This design was run with modified .lib files in place of the original ASAP7 PDK's. Gate delays, capacitances and power were changed (see the excerpt below), so these are not the results of the original ASAP7. The PDK's .lef, .gds and wire RC files are unchanged.

File: config.mk
export PLATFORM = asap7
export DESIGN_NAME = bit_deserializer
export DESIGN_NICKNAME = d
export VERILOG_FILES = /design/src/rtl/bit_deserializer_pkg.sv /design/src/rtl/bit_deser_shift.sv /design/src/rtl/bit_deserializer.sv
export SDC_FILE = /design/constraint.sdc
export NUM_CORES = 1
export LEC_CHECK = 0
export ABC_AREA = 1
export BUFFER_PORTS_ARGS = -buffer_cell BUFx2_ASAP7_75t_R
export CAP_MARGIN = 20
export CORE_MARGIN = 2.5
export CORE_UTILIZATION = 30
export CORNER = TC
export CTS_CLUSTER_DIAMETER = 10
export CTS_CLUSTER_SIZE = 30
export DETAILED_ROUTE_END_ITERATION = 7
export RECOVER_POWER = 25
export SLEW_MARGIN = 20
export SYNTH_ARGS = -nofsm -noshare
export SYNTH_HDL_FRONTEND = slang
export SYNTH_SLANG_ARGS = --single-unit
export TC_NLDM_LIB_FILES = /design/modified/asap7sc7p5t_AO_RVT_TT_nldm_211120.lib /design/modified/asap7sc7p5t_INVBUF_RVT_TT_nldm_220122.lib /design/modified/asap7sc7p5t_OA_RVT_TT_nldm_211120.lib /design/modified/asap7sc7p5t_SIMPLE_RVT_TT_nldm_211120.lib /design/modified/asap7sc7p5t_SEQ_RVT_TT_nldm_220123.lib
File: constraint.sdc
# times in ps, capacitances in fF
create_clock -name clk -period 330 [get_ports clk]
set_input_delay 33 -clock clk [delete_from_list [all_inputs] [get_ports clk]]
set_output_delay 33 -clock clk [all_outputs]
set_load 1 [all_outputs]
File: src/rtl/bit_deserializer_pkg.sv
// bit_deserializer_pkg: shared FSM state type and default word width for the bit deserializer
package bit_deserializer_pkg;
  localparam int BITDESER_MAXBITS = 32;
`ifdef BIT_DESERIALIZER_PARITY_EN
  typedef enum logic [1:0] {IDLE, RECV, PAR} state_t;
`else
  typedef enum logic [1:0] {IDLE, RECV} state_t;
`endif
endpackage

File: src/rtl/bit_deser_shift.sv
// bit_deser_shift: shift register, bit counter and bit-order placement for bit_deserializer
// Ports: clk, rst (sync, active high), bit_in (serial bit), en (accept bit_in as a data bit),
//        clr (word complete: clear register and counter), word_next (register with bit_in
//        placed when en), last (the next data bit is the final one of the word)
module bit_deser_shift
  import bit_deserializer_pkg::*;
#(
  parameter int MAXBITS   = BITDESER_MAXBITS,
  parameter int LSB_FIRST = 1
) (
  input  logic               clk,
  input  logic               rst,
  input  logic               bit_in,
  input  logic               en,
  input  logic               clr,
  output logic [MAXBITS-1:0] word_next,
  output logic               last
);
  localparam int CW = $clog2(MAXBITS + 1);
  localparam int PW = $clog2(MAXBITS);
  logic [CW-1:0]      count;
  logic [MAXBITS-1:0] data;
  logic [PW-1:0]      pos;
  // count reaches MAXBITS only while a parity bit is pending; en is low then, so the truncated pos is unused
  assign pos  = LSB_FIRST != 0 ? count[PW-1:0] : PW'(MAXBITS - 1) - count[PW-1:0];
  assign last = count == CW'(MAXBITS - 1);
  always_comb begin
    word_next = data;
    if (en) word_next[pos] = bit_in;
  end
  always_ff @(posedge clk) begin
    if (rst || clr) begin
      count <= '0;
      data  <= '0;
    end else if (en) begin
      count <= count + 1'b1;
      data  <= word_next;
    end
  end
endmodule

File: src/rtl/bit_deserializer.sv
// bit_deserializer: collects serial bits into MAXBITS-wide words with a ready/valid output register
// Ports: clk, rst (sync, active high), sin_bit/sin_valid/sin_ready (serial input handshake),
//        out_word/out_valid/out_ready (word output handshake), out_perr (parity error, qualified by out_valid)
// Build option: define BIT_DESERIALIZER_PARITY_EN to expect an even-parity bit after each word's data bits
module bit_deserializer
  import bit_deserializer_pkg::*;
#(
  parameter int MAXBITS   = BITDESER_MAXBITS,
  parameter int LSB_FIRST = 1
) (
  input  logic               clk,
  input  logic               rst,
  input  logic               sin_bit,
  input  logic               sin_valid,
  output logic               sin_ready,
  output logic [MAXBITS-1:0] out_word,
  output logic               out_valid,
  input  logic               out_ready,
  output logic               out_perr
);
  state_t             state, state_next;
  logic               accept, complete, load, data_en, last;
  logic [MAXBITS-1:0] word_next;
  assign accept = sin_valid && sin_ready;
`ifdef BIT_DESERIALIZER_PARITY_EN
  assign complete = state == PAR;
  assign data_en  = accept && state != PAR;
`else
  assign complete = state == RECV && last;
  assign data_en  = accept;
`endif
  assign load = accept && complete;
  // only a word-completing bit can stall, and only while the previous word is still unclaimed
  assign sin_ready = !(complete && out_valid && !out_ready);
  bit_deser_shift #(.MAXBITS(MAXBITS), .LSB_FIRST(LSB_FIRST)) u_shift (
    .clk(clk),
    .rst(rst),
    .bit_in(sin_bit),
    .en(data_en),
    .clr(load),
    .word_next(word_next),
    .last(last)
  );
  always_ff @(posedge clk) begin
    if (rst) state <= IDLE;
    else state <= state_next;
  end
  always_comb begin
    state_next = state;
    if (accept) begin
      if (state == IDLE) state_next = RECV;
`ifdef BIT_DESERIALIZER_PARITY_EN
      else if (state == RECV && last) state_next = PAR;
      else if (state == PAR) state_next = IDLE;
`else
      else if (state == RECV && last) state_next = IDLE;
`endif
    end
  end
  always_ff @(posedge clk) begin
    if (rst) begin
      out_word  <= '0;
      out_valid <= 1'b0;
    end else if (load) begin
      out_word  <= word_next;
      out_valid <= 1'b1;
    end else if (out_ready) begin
      out_valid <= 1'b0;
    end
  end
`ifdef BIT_DESERIALIZER_PARITY_EN
  // in PAR word_next is the complete data word and sin_bit is the parity bit
  always_ff @(posedge clk) begin
    if (rst) out_perr <= 1'b0;
    else if (load) out_perr <= ^word_next ^ sin_bit;
  end
`else
  assign out_perr = 1'b0;
`endif
endmodule

File: asap7_excerpts/config.mk
# From asap7/config.mk (excerpt)
# The design's config.mk overrides what is set with ?=.
export DONT_USE_CELLS          = *x1p*_ASAP7* *xp*_ASAP7*
export DONT_USE_CELLS          += SDF* ICG*
export IO_PLACER_H             ?= M4
export IO_PLACER_V             ?= M5
export MIN_ROUTING_LAYER       ?= M2
export MIN_CLK_ROUTING_LAYER   ?= M4
export MAX_ROUTING_LAYER       ?= M7
File: asap7_excerpts/tech.lef
# From asap7/lef/asap7_tech_1x_201209.lef (excerpt)
LAYER M1
  TYPE ROUTING ;
  DIRECTION VERTICAL ;
  PITCH 0.036 ;
  WIDTH 0.018 ;
END M1
LAYER M2
  TYPE ROUTING ;
  DIRECTION HORIZONTAL ;
  WIDTH 0.018 ;
  PITCH 0.045 0.036 ;
END M2
LAYER M3
  TYPE ROUTING ;
  DIRECTION VERTICAL ;
  PITCH 0.036 ;
  WIDTH 0.018 ;
END M3
LAYER M4
  TYPE ROUTING ;
  DIRECTION HORIZONTAL ;
  PITCH 0.048 ;
  WIDTH 0.024 ;
END M4
LAYER M5
  TYPE ROUTING ;
  DIRECTION VERTICAL ;
  PITCH 0.048 ;
  WIDTH 0.024 ;
END M5
LAYER M6
  TYPE ROUTING ;
  DIRECTION HORIZONTAL ;
  PITCH 0.064 ;
  WIDTH 0.032 ;
END M6
LAYER M7
  TYPE ROUTING ;
  DIRECTION VERTICAL ;
  PITCH 0.064 ;
  WIDTH 0.032 ;
  TYPE ROUTING ;
  DIRECTION VERTICAL ;
END M7
# From asap7/lef/asap7sc7p5t_28_R_1x_220121a.lef (excerpt)
SITE asap7sc7p5t
  CLASS CORE ;
  SIZE 0.054 BY 0.270 ;
END asap7sc7p5t
File: asap7_excerpts/setRC.tcl
# From asap7/setRC.tcl (excerpt)
# kohm/um and fF/um, for estimates until the routed wires are extracted.
set_layer_rc -layer M2 -resistance 4.62311E-02 -capacitance 1.84542E-01
set_layer_rc -layer M3 -resistance 3.63251E-02 -capacitance 1.53955E-01
set_layer_rc -layer M4 -resistance 2.03083E-02 -capacitance 1.89434E-01
set_layer_rc -layer M5 -resistance 1.93005E-02 -capacitance 1.71593E-01
set_layer_rc -layer M6 -resistance 1.18619E-02 -capacitance 1.76146E-01
set_layer_rc -layer M7 -resistance 1.25311E-02 -capacitance 1.47030E-01
set_wire_rc -signal -resistance 3.23151E-02 -capacitance 1.73323E-01
set_wire_rc -clock -resistance 5.13971E-02 -capacitance 1.44549E-01
File: asap7_excerpts/modified/cells.lib
/* modified .lib (not the original values) */
/* An excerpt, not the whole library; the values are the modified ones that the flow read. Cells:
   for some kinds of gate, the type with the most total area after synthesis of run 1. Some cells of
   the worst setup path after synthesis of run 1 are included. Some of that path's arcs have their
   delay table, with only the index points near the path's slews and loads. The other tables are
   samples, cut to their first index points. All files have the units and conditions of the first.
   Other cells, attributes and tables are omitted. */
/* /design/modified/asap7sc7p5t_AO_RVT_TT_nldm_211120.lib (modified) */
library (asap7sc7p5t_AO_RVT_TT_nldm_211120) {
  delay_model : table_lookup;
  capacitive_load_unit (1,ff);
  leakage_power_unit : "1pW";
  time_unit : "1ps";
  voltage_unit : "1V";
  input_threshold_pct_fall : 50;
  input_threshold_pct_rise : 50;
  nom_voltage : 0.7;
  output_threshold_pct_fall : 50;
  output_threshold_pct_rise : 50;
  slew_lower_threshold_pct_fall : 10;
  slew_lower_threshold_pct_rise : 10;
  slew_upper_threshold_pct_fall : 90;
  slew_upper_threshold_pct_rise : 90;
  lu_table_template (delay_template_7x7_x1) {
    variable_1 : input_net_transition;
    variable_2 : total_output_net_capacitance;
  }
  power_lut_template (power_template_7x7_x1) {
    variable_1 : input_transition_time;
    variable_2 : total_output_net_capacitance;
  }
  cell (AOI21x1_ASAP7_75t_R) {
    area : 0.11664;
    leakage_power () {
      value : 180.282;
    }
    pin (Y) {
      direction : output;
      function : "(!A1 * !B) + (!A2 * !B)";
      max_capacitance : 23.04;
      timing () {
        related_pin : "A1";
        timing_sense : negative_unate;
        timing_type : combinational;
        cell_rise (delay_template_7x7_x1) {
          index_1 ("5, 10, 20");
          index_2 ("0.36, 0.72, 1.44");
          values ( \
            "11.3491, 13.4715, 17.5497", \
            "13.0814, 15.1837, 19.2863", \
            "15.6662, 18.197, 22.7561" \
          );
        }
      }
      internal_power () {
        related_pin : "B";
        when : "(!A1 * !A2)";
        rise_power (power_template_7x7_x1) {
          index_1 ("5, 10");
          index_2 ("0.36, 0.72");
          values ( \
            "0.383022, 0.388982", \
            "0.374347, 0.38176" \
          );
        }
      }
    }
    pin (A1) {
      direction : input;
      capacitance : 1.1904;
      rise_capacitance : 1.17575;
      fall_capacitance : 1.1904;
    }
    pin (A2) {
      direction : input;
      capacitance : 1.03072;
      rise_capacitance : 1.03072;
      fall_capacitance : 1.02984;
    }
    pin (B) {
      direction : input;
      capacitance : 1.21378;
      rise_capacitance : 1.21378;
      fall_capacitance : 1.21167;
    }
  }
}
/* /design/modified/asap7sc7p5t_INVBUF_RVT_TT_nldm_220122.lib (modified) */
library (asap7sc7p5t_INVBUF_RVT_TT_nldm_211120) {
  lu_table_template (delay_template_7x7_x1) {
    variable_1 : input_net_transition;
    variable_2 : total_output_net_capacitance;
  }
  cell (BUFx2_ASAP7_75t_R) {
    area : 0.0729;
    leakage_power () {
      value : 165.075;
    }
    pin (Y) {
      direction : output;
      function : "A";
      max_capacitance : 92.16;
    }
    pin (A) {
      direction : input;
      capacitance : 0.550307;
      rise_capacitance : 0.550307;
      fall_capacitance : 0.550257;
    }
  }
  cell (BUFx3_ASAP7_75t_R) {
    area : 0.08748;
    pin (Y) {
      direction : output;
      function : "A";
      max_capacitance : 92.16;
      timing () {
        related_pin : "A";
        timing_sense : positive_unate;
        timing_type : combinational;
        cell_fall (delay_template_7x7_x1) {
          index_1 ("5, 10");
          index_2 ("1.44, 2.88, 5.76, 11.52");
          values ( \
            "16.8059, 19.0554, 22.8517, 29.5682", \
            "18.5162, 20.7721, 24.5668, 31.3062" \
          );
        }
      }
    }
    pin (A) {
      direction : input;
      capacitance : 0.648478;
      rise_capacitance : 0.648478;
      fall_capacitance : 0.648453;
    }
  }
  cell (INVx1_ASAP7_75t_R) {
    area : 0.04374;
    leakage_power () {
      value : 92.5974;
    }
    pin (Y) {
      direction : output;
      function : "!A";
      max_capacitance : 46.08;
    }
    pin (A) {
      direction : input;
      capacitance : 0.526939;
      rise_capacitance : 0.526939;
      fall_capacitance : 0.5267;
    }
  }
  cell (INVx3_ASAP7_75t_R) {
    area : 0.0729;
    pin (Y) {
      direction : output;
      function : "!A";
      max_capacitance : 92.16;
      timing () {
        related_pin : "A";
        timing_sense : negative_unate;
        timing_type : combinational;
        cell_rise (delay_template_7x7_x1) {
          index_1 ("10, 20");
          index_2 ("2.88, 5.76, 11.52, 23.04");
          values ( \
            "8.06885, 11.3299, 17.8214, 30.8031", \
            "10.7212, 14.5273, 20.9824, 33.9442" \
          );
        }
      }
    }
    pin (A) {
      direction : input;
      capacitance : 1.50183;
      rise_capacitance : 1.50088;
      fall_capacitance : 1.50183;
    }
  }
}
/* /design/modified/asap7sc7p5t_OA_RVT_TT_nldm_211120.lib (modified) */
library (asap7sc7p5t_OA_RVT_TT_nldm_211120) {
  lu_table_template (delay_template_7x7_x1) {
    variable_1 : input_net_transition;
    variable_2 : total_output_net_capacitance;
  }
  cell (OA21x2_ASAP7_75t_R) {
    area : 0.10206;
    leakage_power () {
      value : 280.959;
    }
    pin (Y) {
      direction : output;
      function : "(A1 * B) + (A2 * B)";
      max_capacitance : 92.16;
      timing () {
        related_pin : "A1";
        timing_sense : positive_unate;
        timing_type : combinational;
        cell_rise (delay_template_7x7_x1) {
          index_1 ("5, 10");
          index_2 ("1.44, 2.88");
          values ( \
            "27.135, 31.8794", \
            "29.0916, 33.8327" \
          );
        }
      }
    }
    pin (A1) {
      direction : input;
      capacitance : 0.682261;
      rise_capacitance : 0.672988;
      fall_capacitance : 0.682261;
    }
    pin (A2) {
      direction : input;
      capacitance : 0.719416;
      rise_capacitance : 0.718227;
      fall_capacitance : 0.719416;
    }
    pin (B) {
      direction : input;
      capacitance : 0.704364;
      rise_capacitance : 0.704364;
      fall_capacitance : 0.695087;
    }
  }
}
/* /design/modified/asap7sc7p5t_SIMPLE_RVT_TT_nldm_211120.lib (modified) */
library (asap7sc7p5t_SIMPLE_RVT_TT_nldm_211120) {
  lu_table_template (delay_template_7x7_x1) {
    variable_1 : input_net_transition;
    variable_2 : total_output_net_capacitance;
  }
  power_lut_template (power_template_7x7_x1) {
    variable_1 : input_transition_time;
    variable_2 : total_output_net_capacitance;
  }
  cell (AND3x1_ASAP7_75t_R) {
    area : 0.08748;
    leakage_power () {
      value : 184.391;
    }
    pin (Y) {
      direction : output;
      function : "(A * B * C)";
      max_capacitance : 46.08;
    }
    pin (A) {
      direction : input;
      capacitance : 0.53078;
      rise_capacitance : 0.530192;
      fall_capacitance : 0.53078;
    }
    pin (B) {
      direction : input;
      capacitance : 0.497714;
      rise_capacitance : 0.497714;
      fall_capacitance : 0.486991;
    }
    pin (C) {
      direction : input;
      capacitance : 0.497061;
      rise_capacitance : 0.497061;
      fall_capacitance : 0.485349;
    }
  }
  cell (AND4x1_ASAP7_75t_R) {
    area : 0.10206;
    pin (Y) {
      direction : output;
      function : "(A * B * C * D)";
      max_capacitance : 46.08;
      timing () {
        related_pin : "A";
        timing_sense : positive_unate;
        timing_type : combinational;
        cell_fall (delay_template_7x7_x1) {
          index_1 ("5, 10, 20, 40");
          index_2 ("0.72, 1.44");
          values ( \
            "15.4273, 18.3489", \
            "17.4711, 20.4153", \
            "21.171, 24.1168", \
            "26.2976, 29.437" \
          );
        }
      }
    }
    pin (A) {
      direction : input;
      capacitance : 0.535158;
      rise_capacitance : 0.534117;
      fall_capacitance : 0.535158;
    }
    pin (B) {
      direction : input;
      capacitance : 0.497269;
      rise_capacitance : 0.497269;
      fall_capacitance : 0.487052;
    }
    pin (C) {
      direction : input;
      capacitance : 0.494374;
      rise_capacitance : 0.494374;
      fall_capacitance : 0.482481;
    }
    pin (D) {
      direction : input;
      capacitance : 0.511001;
      rise_capacitance : 0.511001;
      fall_capacitance : 0.499322;
    }
  }
  cell (NAND2x1_ASAP7_75t_R) {
    area : 0.08748;
    leakage_power () {
      value : 183.383;
    }
    pin (Y) {
      direction : output;
      function : "(!A) + (!B)";
      max_capacitance : 46.08;
      timing () {
        related_pin : "A";
        timing_sense : negative_unate;
        timing_type : combinational;
        cell_rise (delay_template_7x7_x1) {
          index_1 ("5, 10");
          index_2 ("0.72, 1.44");
          values ( \
            "13.9053, 17.8773", \
            "16.2039, 20.3064" \
          );
        }
      }
    }
    pin (A) {
      direction : input;
      capacitance : 0.960478;
      rise_capacitance : 0.960478;
      fall_capacitance : 0.925352;
    }
    pin (B) {
      direction : input;
      capacitance : 0.960621;
      rise_capacitance : 0.959178;
      fall_capacitance : 0.960621;
    }
  }
  cell (NOR3x1_ASAP7_75t_R) {
    area : 0.16038;
    leakage_power () {
      value : 174.256;
    }
    pin (Y) {
      direction : output;
      function : "(!A * !B * !C)";
      max_capacitance : 46.08;
      timing () {
        related_pin : "A";
        timing_sense : negative_unate;
        timing_type : combinational;
        cell_rise (delay_template_7x7_x1) {
          index_1 ("10, 20");
          index_2 ("0.72, 1.44");
          values ( \
            "9.87949, 12.7659", \
            "12.1325, 15.4518" \
          );
        }
      }
      timing () {
        related_pin : "B";
        timing_sense : negative_unate;
        timing_type : combinational;
        cell_fall (delay_template_7x7_x1) {
          index_1 ("10, 20, 40, 80");
          index_2 ("0.72, 1.44, 2.88");
          values ( \
            "11.416, 13.7631, 18.3725", \
            "14.5092, 16.9731, 21.5503", \
            "19.2823, 22.4476, 28.1018", \
            "25.7912, 30.3034, 37.5372" \
          );
        }
      }
      internal_power () {
        related_pin : "C";
        rise_power (power_template_7x7_x1) {
          index_1 ("5, 10, 20");
          index_2 ("0.72, 1.44");
          values ( \
            "0.619864, 0.620752", \
            "0.61673, 0.618881", \
            "0.61305, 0.614869" \
          );
        }
      }
    }
    pin (A) {
      direction : input;
      capacitance : 1.07899;
      rise_capacitance : 1.07899;
      fall_capacitance : 1.07646;
    }
    pin (B) {
      direction : input;
      capacitance : 1.04813;
      rise_capacitance : 1.00612;
      fall_capacitance : 1.04813;
    }
    pin (C) {
      direction : input;
      capacitance : 1.01286;
      rise_capacitance : 0.966411;
      fall_capacitance : 1.01286;
    }
  }
  cell (TIELOx1_ASAP7_75t_R) {
    area : 0.04374;
    leakage_power () {
      value : 2.13571;
    }
    pin (L) {
      direction : output;
      function : "0";
    }
  }
}
/* /design/modified/asap7sc7p5t_SEQ_RVT_TT_nldm_220123.lib (modified) */
library (asap7sc7p5t_SEQ_RVT_TT_nldm_220123) {
  lu_table_template (delay_template_7x7) {
    variable_1 : input_net_transition;
    variable_2 : total_output_net_capacitance;
  }
  power_lut_template (passive_power_template_7x1) {
    variable_1 : input_transition_time;
  }
  cell (DFFHQNx1_ASAP7_75t_R) {
    area : 0.2916;
    leakage_power () {
      value : 280.279;
    }
    pin (QN) {
      direction : output;
      function : "IQN";
      max_capacitance : 46.08;
      timing () {
        related_pin : "CLK";
        timing_sense : non_unate;
        timing_type : rising_edge;
        cell_rise (delay_template_7x7) {
          index_1 ("5, 10");
          index_2 ("2.88, 5.76");
          values ( \
            "91.9301, 112.424", \
            "94.5988, 115.09" \
          );
        }
      }
    }
    pin (CLK) {
      direction : input;
      capacitance : 0.569683;
      rise_capacitance : 0.56936;
      fall_capacitance : 0.569683;
      internal_power () {
        when : "(!D * !QN)";
        fall_power (passive_power_template_7x1) {
          index_1 ("5, 10, 20");
          values ( \
            "0.780418, 0.775751, 0.767728" \
          );
        }
      }
    }
    pin (D) {
      direction : input;
      capacitance : 0.670586;
      rise_capacitance : 0.670586;
      fall_capacitance : 0.666847;
    }
    ff (IQN,IQNN) {
      clocked_on : "CLK";
      next_state : "!D";
    }
  }
}
(results with the modified .lib)
Yosys cells after proc, flatten, opt, wreduce, memory -nomap -nowiden
Index checks and enable logic that the tools add are counted.
- register bits after elaboration: 73
- input port bits: 5
- order comparisons: 2
- mux-type cells: 8
- add/subtract/negate cells: 1
- equality and inequality tests: 2
- reduce and logical (&&, ||, !) cells: 13
- operators by type and width (cell ; number):
    bitwise mux 32 bit ; 1
    2-to-1 mux 32 bit ; 1
    adder 6 x 1 -> 6 bit (second input constant) ; 1
    == test 6 x 5 -> 1 bit (second input constant) ; 1
    logical AND 1 bit ; 6
    less-than comparator 5 x 6 -> 1 bit (second input constant) ; 1
    demux 1 bit (select 5 bit) ; 1
    >= comparator 5 x 1 -> 1 bit (second input constant) ; 1
    2-to-1 mux 2 bit ; 2
    nonzero test 2 bit ; 2
    2-to-1 mux 1 bit ; 3
    == test 2 x 1 -> 1 bit (second input constant) ; 1
    logical NOT 1 bit ; 2
    logical NOT 2 bit ; 1
    AND reduction 2 bit ; 1
    logical OR 1 bit ; 1

Longest topological paths before layout
Gate-level depths: netlist of run 1.
- depth in word-level cells: 8
- depth in mapped cells: 11

Cells and area by module
A second synthesis of run 1 with hierarchy kept.
- cell total of the unflattened synthesis: 467
- area total of the unflattened synthesis: 64.254 um^2
- modules (own cells, without submodules) (module ; cells an instance ; sequential area each (um^2) ; times used ; area each (um^2)):
    bit_deser_shift ; 279 ; 11.081 ; 1 ; 39.628
    bit_deserializer ; 188 ; 9.914 ; 1 ; 24.626

Worst setup path after synthesis of run 1
No wires, ideal clock.
- path type: reg-to-reg
- from: register u_shift.count[0]
- to: register out_word[10]
- setup time: 32.8 ps
- period minus slack after synthesis: 321.8 ps
- buffers on the path: 2
- arrival: 289.0 ps
- path slack: 8.2 ps
- stages on the path, launching flop included: 10
- cell sequence: DFFHQNx1 NOR2x2 INVx2 NOR2x2 AND4x1 BUFx3 INVx3 BUFx3 NOR3x1 NOR3x1
- longest elaborated chain between the ends: 7
- elaborated cells on any way between the ends: 14
- classes of those cells: order compare (2); eq/ne (1); mux (4); reduce/logical (7)
- ends and longest elaborated chain (item ; RTL line ; RTL):
    start: declaration ; bit_deser_shift.sv:21 ; logic [CW-1:0] count;
    start signal: assignment ; bit_deser_shift.sv:36 ; count <= count + 1'b1;
    parallel branches: the longest is 7 deep, another holds less-than comparator 5 x 6 -> 1 bit ; -- ;
    end signal: assignment ; bit_deserializer.sv:65 ; out_word <= word_next;
    end: declaration ; bit_deserializer.sv:16 ; output logic [MAXBITS-1:0] out_word,
Parallel ways; which one is timed is not known.
A chain may end at the register's enable or synchronous reset.

Worst setup path after layout of run 1
- from: register u_shift.count[1]
- to: register u_shift.data[10]
- longest elaborated chain between the ends: 8
- elaborated cells on any way between the ends: 15
- classes of those cells: order compare (2); eq/ne (1); mux (4); reduce/logical (8)
- ends and longest elaborated chain (item ; RTL line ; RTL):
    parallel branches: the longest is 8 deep, another holds less-than comparator 5 x 6 -> 1 bit ; -- ;
    end signal: assignment ; bit_deser_shift.sv:37 ; data <= word_next;
    end: declaration ; bit_deser_shift.sv:22 ; logic [MAXBITS-1:0] data;
Parallel ways; which one is timed is not known.

Cells and area after synthesis of run 1, for the excerpt's cell types
- cells by type (library cell ; number ; area (um^2)):
    DFFHQNx1 ; 72 ; 20.995
    NOR3x1 ; 90 ; 14.434
    AOI21x1 ; 31 ; 3.616
    OA21x2 ; 32 ; 3.266
    INVx1 ; 67 ; 2.931
    AND3x1 ; 14 ; 1.225
    BUFx2 ; 15 ; 1.094
    BUFx3 ; 6 ; 0.525
    NAND2x1 ; 2 ; 0.175
    INVx3 ; 2 ; 0.146
    AND4x1 ; 1 ; 0.102
    TIELOx1 ; 1 ; 0.044
    types not in the excerpt (9) ; 180 ; 16.650
    total ; 513 ; 65.202

Slew, load and delay along the worst setup path after synthesis of run 1
No wires, ideal clock.
- path type: reg-to-reg
- launch clock arrival: 0.0 ps
- arc by arc (library cell ; pins ; transitions ; input transition (ps) ; output load (fF) ; arc delay (ps)):
    DFFHQNx1 ; CLK -> QN ; rise -> rise ; 0.0 ; 4.37 ; 99.9
    NOR2x2 ; A -> Y ; rise -> fall ; 76.0 ; 2.49 ; 25.6
    INVx2 ; A -> Y ; fall -> rise ; 26.3 ; 7.98 ; 23.3
    NOR2x2 ; A -> Y ; rise -> fall ; 33.2 ; 2.62 ; 18.2
    AND4x1 ; A -> Y ; fall -> fall ; 18.6 ; 0.65 ; 20.3
    BUFx3 ; A -> Y ; fall -> fall ; 9.1 ; 5.76 ; 24.3
    INVx3 ; A -> Y ; fall -> rise ; 17.6 ; 5.99 ; 14.0
    BUFx3 ; A -> Y ; rise -> rise ; 18.1 ; 10.06 ; 32.5
    NOR3x1 ; B -> Y ; rise -> fall ; 33.8 ; 1.08 ; 19.2
    NOR3x1 ; A -> Y ; fall -> rise ; 18.8 ; 0.67 ; 11.6
- arrival: 289.0 ps
- data required time: 297.2 ps
- path slack: 8.2 ps

(results with the modified .lib)
==> results.py, run 1 <==
metrics = {
    "run_status": {
        "status": "finished clean",
    },
    "sta": {
        "max_slew_margin": 0.680,
        "worst_slack_ps": 9.26,
        "finalCritPeriodShare": 0.972,
        "min_period_ps": 321,
        "rsz0062_at_grt": "no",
        "hold_viol_final": 0,
        "fin_tns_setup_ps": 0,
        "timing.fmax_mhz": 3120,
        "slew_viol_final": 0,
        "setup_viol": 0,
        "worst_pin_slew_ps": 102,
        "skew_ps": 5.14,
    },
    "clock_tree": {
        "insertion_delay_ps": 67,
        "cts_tree": "done",
        "cts_buffers": 9,
        "clock_path_buffers": 2,
        "cts-root-buf": "BUFx4",
        "cts_sinks": 72,
        "clkTransAtPathRegs_ps": 28,
        "cts_htree_levels": 3,
    },
    "yosys": {
        "netlist_area_um2": 65.2,
        "synth_top_area_share": 0.322,
        "synth_flop_cell": "DFFHQNx1",
        "synth_most_common_cell": "NOR2x1",
        "yosys-top-cells-area": "DFFHQNx1 (32%), NOR3x1 (22%), NOR2x1 (21%)",
        "yosys_warnings": 1,
        "async_flop_share": 0,
        "synthTopCellsByCount": "NOR2x1 (155), NOR3x1 (90), DFFHQNx1 (72)",
        "synth_cell_types": 21,
        "synth_seq_cells": 72,
        "syn_nets": 518,
        "synth_top_area_cell": "DFFHQNx1",
        "postSynthAreaPerCell_um2": 0.127,
        "netlist_instances": 513,
        "synth_seq_area_share": 0.322,
    },
    "setup_path": {
        "cpMostUsedCell": "NOR2x2",
        "endpoint_kind": "flop",
        "worst_path_max_delay_cell": "DFFHQNx1",
        "crit_family": "simple AND/OR/NAND/NOR gates",
        "crit_arrival_ps": 383,
        "cpPeakStageDelay_ps": 104,
        "path_class": "reg -> reg",
        "cp_cell_sequence": "NOR2x2 > INVx2 > NOR2x2 > AND4x2 > NOR2x2 > BUFx6f > OA21x2",
        "cp.buffers_inverters": 2,
        "cp-start-kind": "flop",
        "path_max_fanout": 21,
        "cp.required_ps": 392,
    },
    "layout": {
        "fillers": 1006,
        "antenna_cells": 0,
        "drive_above_1_share": 0.236,
        "nNetsFinal": 568,
        "syn_to_final_growth_pct": 12.6,
    },
    "route": {
        "avgRoutedWirePerCell_um": 1.84,
        "wl_m3_um": 602,
        "drc": 0,
        "wl_m2_um": 519,
        "routed-via-count": 4095,
        "drt_iter0_drc": 67,
        "firstDrtPassIters": 2,
        "drt-vias-per-instance": 6.08,
        "wl_m4_um": 86,
        "wirelength_mm": 1.24,
        "ant_nets": 0,
    },
    "floorplan": {
        "io_pins": 40,
        "die_area_um2": 390,
        "die_h_um": 19.7,
        "row_count": 53,
        "dieWidth_um": 19.7,
        "start_util": 0.310,
        "core-area_um2": 210,
    },
    "place": {
        "io_buffers": 38,
        "gp_congestion": 0.526,
        "dp_slack_ps": 3.10,
        "hpwl_um": 920,
    },
    "power_and_ir_drop": {
        "p_int_w": 0.000544,
        "seqPwrFrac": 0.514,
        "pwr_density_cell_nw_per_um2": 9330,
        "clkPwrFrac": 0.426,
        "p_sw_frac": 0.206,
        "power_w": 0.000685,
        "irDropWorstVdd_mv": 2.88,
        "p_sw_w": 0.000141,
        "comb_power_share": 0.060,
        "power.leakage_nw": 100,
    },
    "min_path": {
        "hold_class": "in -> reg",
    },
    "global_route": {
        "grt_pass1_vias": 4033,
        "grt_overflow": 0,
        "grt_max_degree": 35,
        "grt_pass1_wl_mm": 1.99,
        "track_usage": 0.0398,
    },
    "flow_run": {
        "cap_viol_max_count": 0,
    },
}
-- flip-flops by register name (all words and copies together), names as in the netlist --
name and count:
out_valid 1, u_shift.count 6, state 1, u_shift.data 32
out_word 32
-- per-layer routing --
layer	vias up	part of all wire	track usage
M1	1713	-	-
M2	2205	0.42	0.0870
M3	139	0.48	0.0805
M4	38	0.069	0.0133
M5	0	0.027	0.0119
M6	0	0	0
M7	-	0	0
-- power groups by stage --
| stage | clock [W] | sequential [W] | combinational (W) |
|---|---|---|---|
| global placement | 0 | 0.000367 | 0.0000402 |
| floorplan | 0 | 0.000367 | 0.0000336 |
| global route | 0.000303 | 0.000352 | 0.0000434 |
| finish | 0.000292 | 0.000352 | 0.0000414 |
| CTS | 0.000294 | 0.000352 | 0.0000411 |
| detailed placement | 0 | 0.000367 | 0.0000405 |
-- stage by stage --
| step | hold slack, ps | std cells | instance area, um^2 | utilization |
|---|---|---|---|---|
| floorplan | 51.2 | 513 | 65.2 | - |
| global placement | 73.9 | 654 | 70.8 | 0.337 |
| detailed placement | 73.6 | 654 | 70.8 | 0.337 |
| CTS | 10.1 | 672 | 73.2 | 0.348 |
| global route | 8.83 | 674 | 73.4 | 0.349 |
| finish | 11.2 | 674 | 73.4 | 0.349 |
-- final cells by class --
type / count / area (um^2) / share of cell area
timing repair buffer: 69 / 5.63 / 0.0767
tie: 1 / 0.0437 / 0.000596
inverter: 72 / 3.28 / 0.0447
tap: 106 / 3.09 / 0.0421
sequential: 72 / 21.0 / 0.286
clock inverter: 3 / 0.262 / 0.00358
clock buffer: 13 / 1.98 / 0.0270
multi-input combinational: 338 / 38.1 / 0.519
-- worst min-delay path, delay by kind of cell --
family / cells / cell delay (ps)
buf+inv: 2 / 48
simple gates: 1 / 21
-- logic make-up (layout without fill, tap and decap cells) --
logic type | after synthesis | count (layout) | share of synthesized area
buffers and inverters | 102 | 157 | 0.0930
and+or+nand+nor | 271 | 271 | 0.470
other | 1 | 1 | 0.000671
DFF | 72 | 72 | 0.322
AOI/OAI and AO/OA | 67 | 67 | 0.114
-- cell usage in the layout (no fill, tap or decap) --
cell type	instances
NAND2x1	2
AOI21x1	31
NOR3x1	90
BUFx16f	3
OA21x2	32
INVx2	4
TIELOx1	1
DFFHQNx1	72
BUFx4	10
NOR2x2	6
AOI211x1	1
AO21x1	2
NOR2x1	155
AND2x2	3
AND3x1	14
BUFx6f	3
INVx3	3
AND4x2	1
BUFx2	40
INVx4	1
BUFx3	26
AO31x2	1
INVx6	1
INVx1	66
-- worst paths after layout --
check / from / to / slack, ps / depth (start not counted)
max: u_shift.count[1] / u_shift.data[10] / 9 / 7
min: rst / out_word[0] / 11 / 3
max reg2reg: u_shift.count[1] / u_shift.data[10] / 9 / 7
min reg2reg: u_shift.count[5] / u_shift.count[5] / 87 / 3
-- what timing repair did --
| action | CTS | global route |
|---|---|---|
| setup buffers | 0 | 2 |
| gates resized for setup | 0 | 3 |
| hold buffers | 2 | 0 |
| endpoints found under the hold margin | 2 | 0 |
| endpoints found under the setup margin | 0 | 61 |
No activity file was read; power rests on OpenSTA's default activity.
==> inputs of run 2 (changes only) <==
- PLACE_DENSITY_LB_ADDON: default -> 0.08
(results with the modified .lib)
==> results.py, run 2 (same netlist as run 1, synthesis figures left out) <==
metrics = {
    "flow_run": {
        "cap_viol_max_count": 0,
    },
    "place": {
        "hpwl_um": 967,
        "io_buffers": 38,
        "dp_slack_ps": 8.08,
        "placed_cell_area_um2": 70.9,
        "gp_congestion": 0.528,
    },
    "layout": {
        "drive_above_1_share": 0.226,
        "final_common_cell": "NOR2x1",
        "final_cell_mix": "NOR2x1 (155), NOR3x1 (90), DFFHQNx1 (72)",
        "antenna_cells": 0,
        "reg_top3": "out_word x32, u_shift.data x32, u_shift.count x6",
        "fillers": 1056,
        "syn_to_final_growth_pct": 11.6,
        "nNetsFinal": 562,
        "finish.instance_area_um2": 72.7,
    },
    "setup_path": {
        "cp_cell_sequence": "BUFx6f > INVx2 > NOR3x1 > INVx1 > NOR3x1 > NOR2x1 > NOR2x1 > NOR3x1 > NOR3x1",
        "reg2reg_to": "out_word[18]",
        "cpPeakStageDelay_ps": 104,
        "cp-start-kind": "flop",
        "path_max_fanout": 6,
        "worstRegToRegCells": 9,
        "r2r_slack_ps": 16,
        "rr_startpoint": "u_shift.count[3]",
        "startpoint": "u_shift.count[3]",
        "worst_path_max_delay_cell": "DFFHQNx1",
        "endpoint_kind": "flop",
        "cp.required_ps": 376,
        "crit_arrival_ps": 359,
        "path_class": "reg -> reg",
        "cpMostUsedCell": "NOR3x1",
    },
    "global_route": {
        "track_usage": 0.0436,
        "grt_pass1_vias": 3999,
        "grt_max_degree": 37,
        "grt_overflow": 0,
        "grt_pass1_wl_mm": 2.14,
    },
    "clock_tree": {
        "cts-root-buf": "BUFx4",
        "insertion_delay_ps": 66,
        "cts_sinks": 72,
        "cts_post_setup_buffers_inserted": 0,
        "cts_buffers": 9,
        "clock_path_buffers": 2,
        "cts_tree": "done",
        "cts_htree_levels": 3,
        "clkTransAtPathRegs_ps": 25,
    },
    "route": {
        "routed-via-count": 4048,
        "drc": 0,
        "drt-vias-per-instance": 6.07,
        "ant_nets": 0,
        "drt_iter0_drc": 42,
        "wirelength_mm": 1.35,
        "avgRoutedWirePerCell_um": 2.02,
        "firstDrtPassIters": 2,
    },
    "sta": {
        "worst_pin_slew_ps": 119,
        "whs_ps": 9.77,
        "timing.fmax_mhz": 3190,
        "fin_tns_setup_ps": 0,
        "finalCritPeriodShare": 0.951,
        "min_period_ps": 314,
        "rsz0062_at_grt": "no",
        "setup_viol": 0,
        "hold_viol_final": 0,
        "slew_viol_final": 0,
        "max_slew_margin": 0.630,
        "skew_ps": 4.21,
        "worst_slack_ps": 16.2,
    },
    "floorplan": {
        "start_util": 0.310,
        "core-area_um2": 210,
        "io_pins": 40,
        "die_area_um2": 390,
        "dieWidth_um": 19.7,
        "row_count": 53,
        "die_h_um": 19.7,
    },
    "power_and_ir_drop": {
        "irDropWorstVdd_mv": 2.05,
        "pwr_density_cell_nw_per_um2": 8580,
        "power.leakage_nw": 99.4,
    },
    "run_status": {
        "status": "finished clean",
    },
    "min_path": {
        "hold_class": "in -> reg",
        "hold-path-cell-count": 5,
        "worstHoldStart": "out_ready",
        "hold_end": "out_valid",
    },
}
## run 2: worst max-delay path, delay by kind of cell (launching register included)
| family | cells | cell delay (ps) |
|---|---|---|
| flip-flops | 1 | 104 |
| buffers and inverters | 3 | 73 |
| AND/OR/NAND/NOR | 6 | 114 |
## run 2: how the worst max path moves through the flow
stage	cells past startpoint	slack, ps	to
floorplan	9	8	out_word[10]
global placement	7	9	u_shift.data[9]
detailed placement	7	8	u_shift.data[9]
CTS	7	8	u_shift.data[4]
global route	8	1	out_word[31]
finish	9	16	out_word[18]
## run 2: layout make-up
| type | count | area [um^2] | area share |
|---|---|---|---|
| multi-input cells | 338 | 38.1 | 0.524 |
| flip-flops and latches | 72 | 21.0 | 0.289 |
| well taps | 106 | 3.09 | 0.0425 |
| tie cells | 1 | 0.0437 | 0.000601 |
| inverters | 72 | 3.31 | 0.0455 |
| clock buffers | 15 | 1.62 | 0.0222 |
| repair buffers | 63 | 5.58 | 0.0768 |
## run 2: repair_timing
action,CTS,global route
hold endpoints to repair,1,0
resized for setup,0,5
endpoints found under the setup margin,0,55
hold buffers,1,0
## run 2: stage by stage
stage	utilization	power, W	cells
6_report	0.346	0.000624	667
5_1_grt	0.346	0.000640	667
4_1_cts	0.346	0.000630	667
3_5_place_dp	0.337	0.000409	651
3_3_place_gp	0.337	0.000409	651
2_1_floorplan	-	0.000401	513
## run 2: layer usage
metal / track usage / wire, um / up-vias
M1: - / - / 1700
M2: 0.101 / 623 / 2219
M3: 0.0814 / 605 / 95
M4: 0.0160 / 78 / 34
M5: 0.0140 / 40 / 0
M6: 0 / 0 / 0
M7: 0 / 0 / -
## run 2: power breakdown
group          switching [W]  internal (W)
sequential        0.00000115      0.000351
combinational      0.0000284     0.0000139
clock               0.000101      0.000128
==> inputs of run 3 (changes only) <==
- clock period: 330 -> 385 ps (I/O delays scaled with it)
(results with the modified .lib)
==> results.py, run 3 (same netlist as run 1, synthesis figures left out) <==
metrics = {
    "floorplan": {
        "start_util": 0.310,
        "core-area_um2": 210,
        "row_count": 53,
        "io_pins": 40,
        "die_area_um2": 390,
        "dieWidth_um": 19.7,
        "die_h_um": 19.7,
    },
    "layout": {
        "final_cell_mix": "NOR2x1 (155), NOR3x1 (90), DFFHQNx1 (72)",
        "syn_to_final_growth_pct": 10.2,
        "final_common_cell": "NOR2x1",
        "reg_top3": "out_word x32, u_shift.data x32, u_shift.count x6",
        "finish.instance_area_um2": 71.9,
        "regArea_um2": 21.0,
        "nNetsFinal": 556,
        "fillers": 1038,
        "multi_input_area_um2": 38.1,
        "antenna_cells": 0,
        "drive_above_1_share": 0.216,
    },
    "power_and_ir_drop": {
        "clkPwrFrac": 0.378,
        "p_sw_w": 0.000118,
        "p_int_w": 0.000421,
        "power.leakage_nw": 96.8,
        "comb_power_share": 0.062,
        "irDropWorstVdd_mv": 2.02,
        "pwr_density_cell_nw_per_um2": 7500,
        "p_sw_frac": 0.218,
        "seqPwrFrac": 0.559,
    },
    "clock_tree": {
        "clkTransAtPathRegs_ps": 28,
        "cts_post_setup_buffers_inserted": 0,
        "insertion_delay_ps": 67,
        "cts-root-buf": "BUFx4",
        "ctsResizeCount": 0,
        "cts_buffers": 9,
        "cts_htree_levels": 3,
        "clock_path_buffers": 2,
        "cts_sinks": 72,
        "cts_tree": "done",
    },
    "setup_path": {
        "reg2reg_to": "u_shift.data[12]",
        "path_class": "reg -> reg",
        "path_max_fanout": 12,
        "cpMostUsedCell": "NOR2x2",
        "crit_arrival_ps": 396,
        "cp_cell_sequence": "NOR2x2 > INVx2 > NOR2x2 > AND4x1 > NOR2x2 > BUFx3 > OA21x2",
        "cp-start-kind": "flop",
        "worst_path_max_delay_cell": "DFFHQNx1",
        "endpoint_kind": "flop",
        "cpPeakStageDelay_ps": 104,
        "cp.required_ps": 445,
        "worstRegToRegCells": 7,
        "r2r_slack_ps": 50,
        "rr_startpoint": "u_shift.count[1]",
    },
    "global_route": {
        "grt_max_degree": 37,
        "track_usage": 0.0432,
        "grt_pass1_vias": 3884,
        "grt_pass1_wl_mm": 2.11,
        "grt_overflow": 0,
    },
    "min_path": {
        "hold_end": "out_valid",
        "hold_class": "in -> reg",
        "hold-path-cell-count": 5,
        "worstHoldStart": "out_ready",
    },
    "sta": {
        "max_slew_margin": 0.638,
        "setup_viol": 0,
        "slew_viol_final": 0,
        "timing.fmax_mhz": 2980,
        "skew_ps": 5.28,
        "finalCritPeriodShare": 0.871,
        "hold_viol_final": 0,
        "fin_tns_setup_ps": 0,
        "rsz0062_at_grt": "no",
        "worst_pin_slew_ps": 116,
        "whs_ps": 16.7,
        "min_period_ps": 335,
    },
    "route": {
        "drt_iter0_drc": 30,
        "drc": 0,
        "firstDrtPassIters": 2,
        "wirelength_mm": 1.37,
        "avgRoutedWirePerCell_um": 2.07,
        "ant_nets": 0,
        "routed-via-count": 4017,
        "drt-vias-per-instance": 6.07,
    },
    "place": {
        "placed_cell_area_um2": 70.1,
        "hpwl_um": 959,
        "gp_congestion": 0.534,
        "io_buffers": 38,
    },
    "run_status": {
        "status": "finished clean",
    },
    "flow_run": {
        "cap_viol_max_count": 0,
    },
}
## run 3: layout make-up
class	count	area share
tie cells	1	0.000609
multi-input cells	338	0.530
flip-flops and latches	72	0.292
clock inverters	2	0.00264
well taps	106	0.0430
inverters	72	0.0452
clock buffers	14	0.0217
repair buffers	57	0.0647
## run 3: critical path, delay by kind of cell (launching register included)
family | cells | cell delay (ps)
AOI/OAI and AO/OA | 1 | 32
and+or+nand+nor | 4 | 131
DFF | 1 | 104
buffers and inverters | 2 | 56
## run 3: how the worst max path moves through the flow
| stage | startpoint | endpoint | slack (ps) | cells past startpoint |
|---|---|---|---|---|
| after detailed placement | u_shift.count[1] | out_word[11] | 51 | 9 |
| final | u_shift.count[1] | u_shift.data[12] | 50 | 7 |
| after floorplan | u_shift.count[0] | out_word[10] | 63 | 9 |
| after global routing | u_shift.count[1] | out_word[30] | 37 | 8 |
| after CTS | u_shift.count[1] | out_word[30] | 51 | 8 |
| after global placement | u_shift.count[4] | u_shift.data[9] | 52 | 7 |
## run 3: per-stage QoR
step,setup slack [ps],total power (W),utilization,std cells
floorplan,63.2,0.000344,-,513
global placement,52.5,0.000349,0.333,645
detailed placement,51.1,0.000349,0.333,645
CTS,51.1,0.000544,0.342,662
global route,37.3,0.000553,0.342,662
finish,49.8,0.000539,0.342,662
## run 3: power groups by stage
stage	registers, W	clock network [W]	logic, W
floorplan	0.000315	0	0.0000288
global placement	0.000315	0	0.0000340
detailed placement	0.000315	0	0.0000340
CTS	0.000302	0.000209	0.0000343
global route	0.000302	0.000215	0.0000356
finish	0.000302	0.000204	0.0000336
## run 3: routing by layer
metal	vias up	share of wire	wire length (um)	GRT usage
M7	-	0	0	0
M6	0	0	0	0
M5	0	0.023	31	0.0105
M4	28	0.064	88	0.0184
M3	103	0.45	616	0.0809
M2	2197	0.46	633	0.100
M1	1689	-	-	-
## run 3: repair_timing
item / in CTS / in global routing
setup endpoints to repair: 0 / 0
endpoints found under the hold margin: 1 / 0
hold buffers: 1 / 0
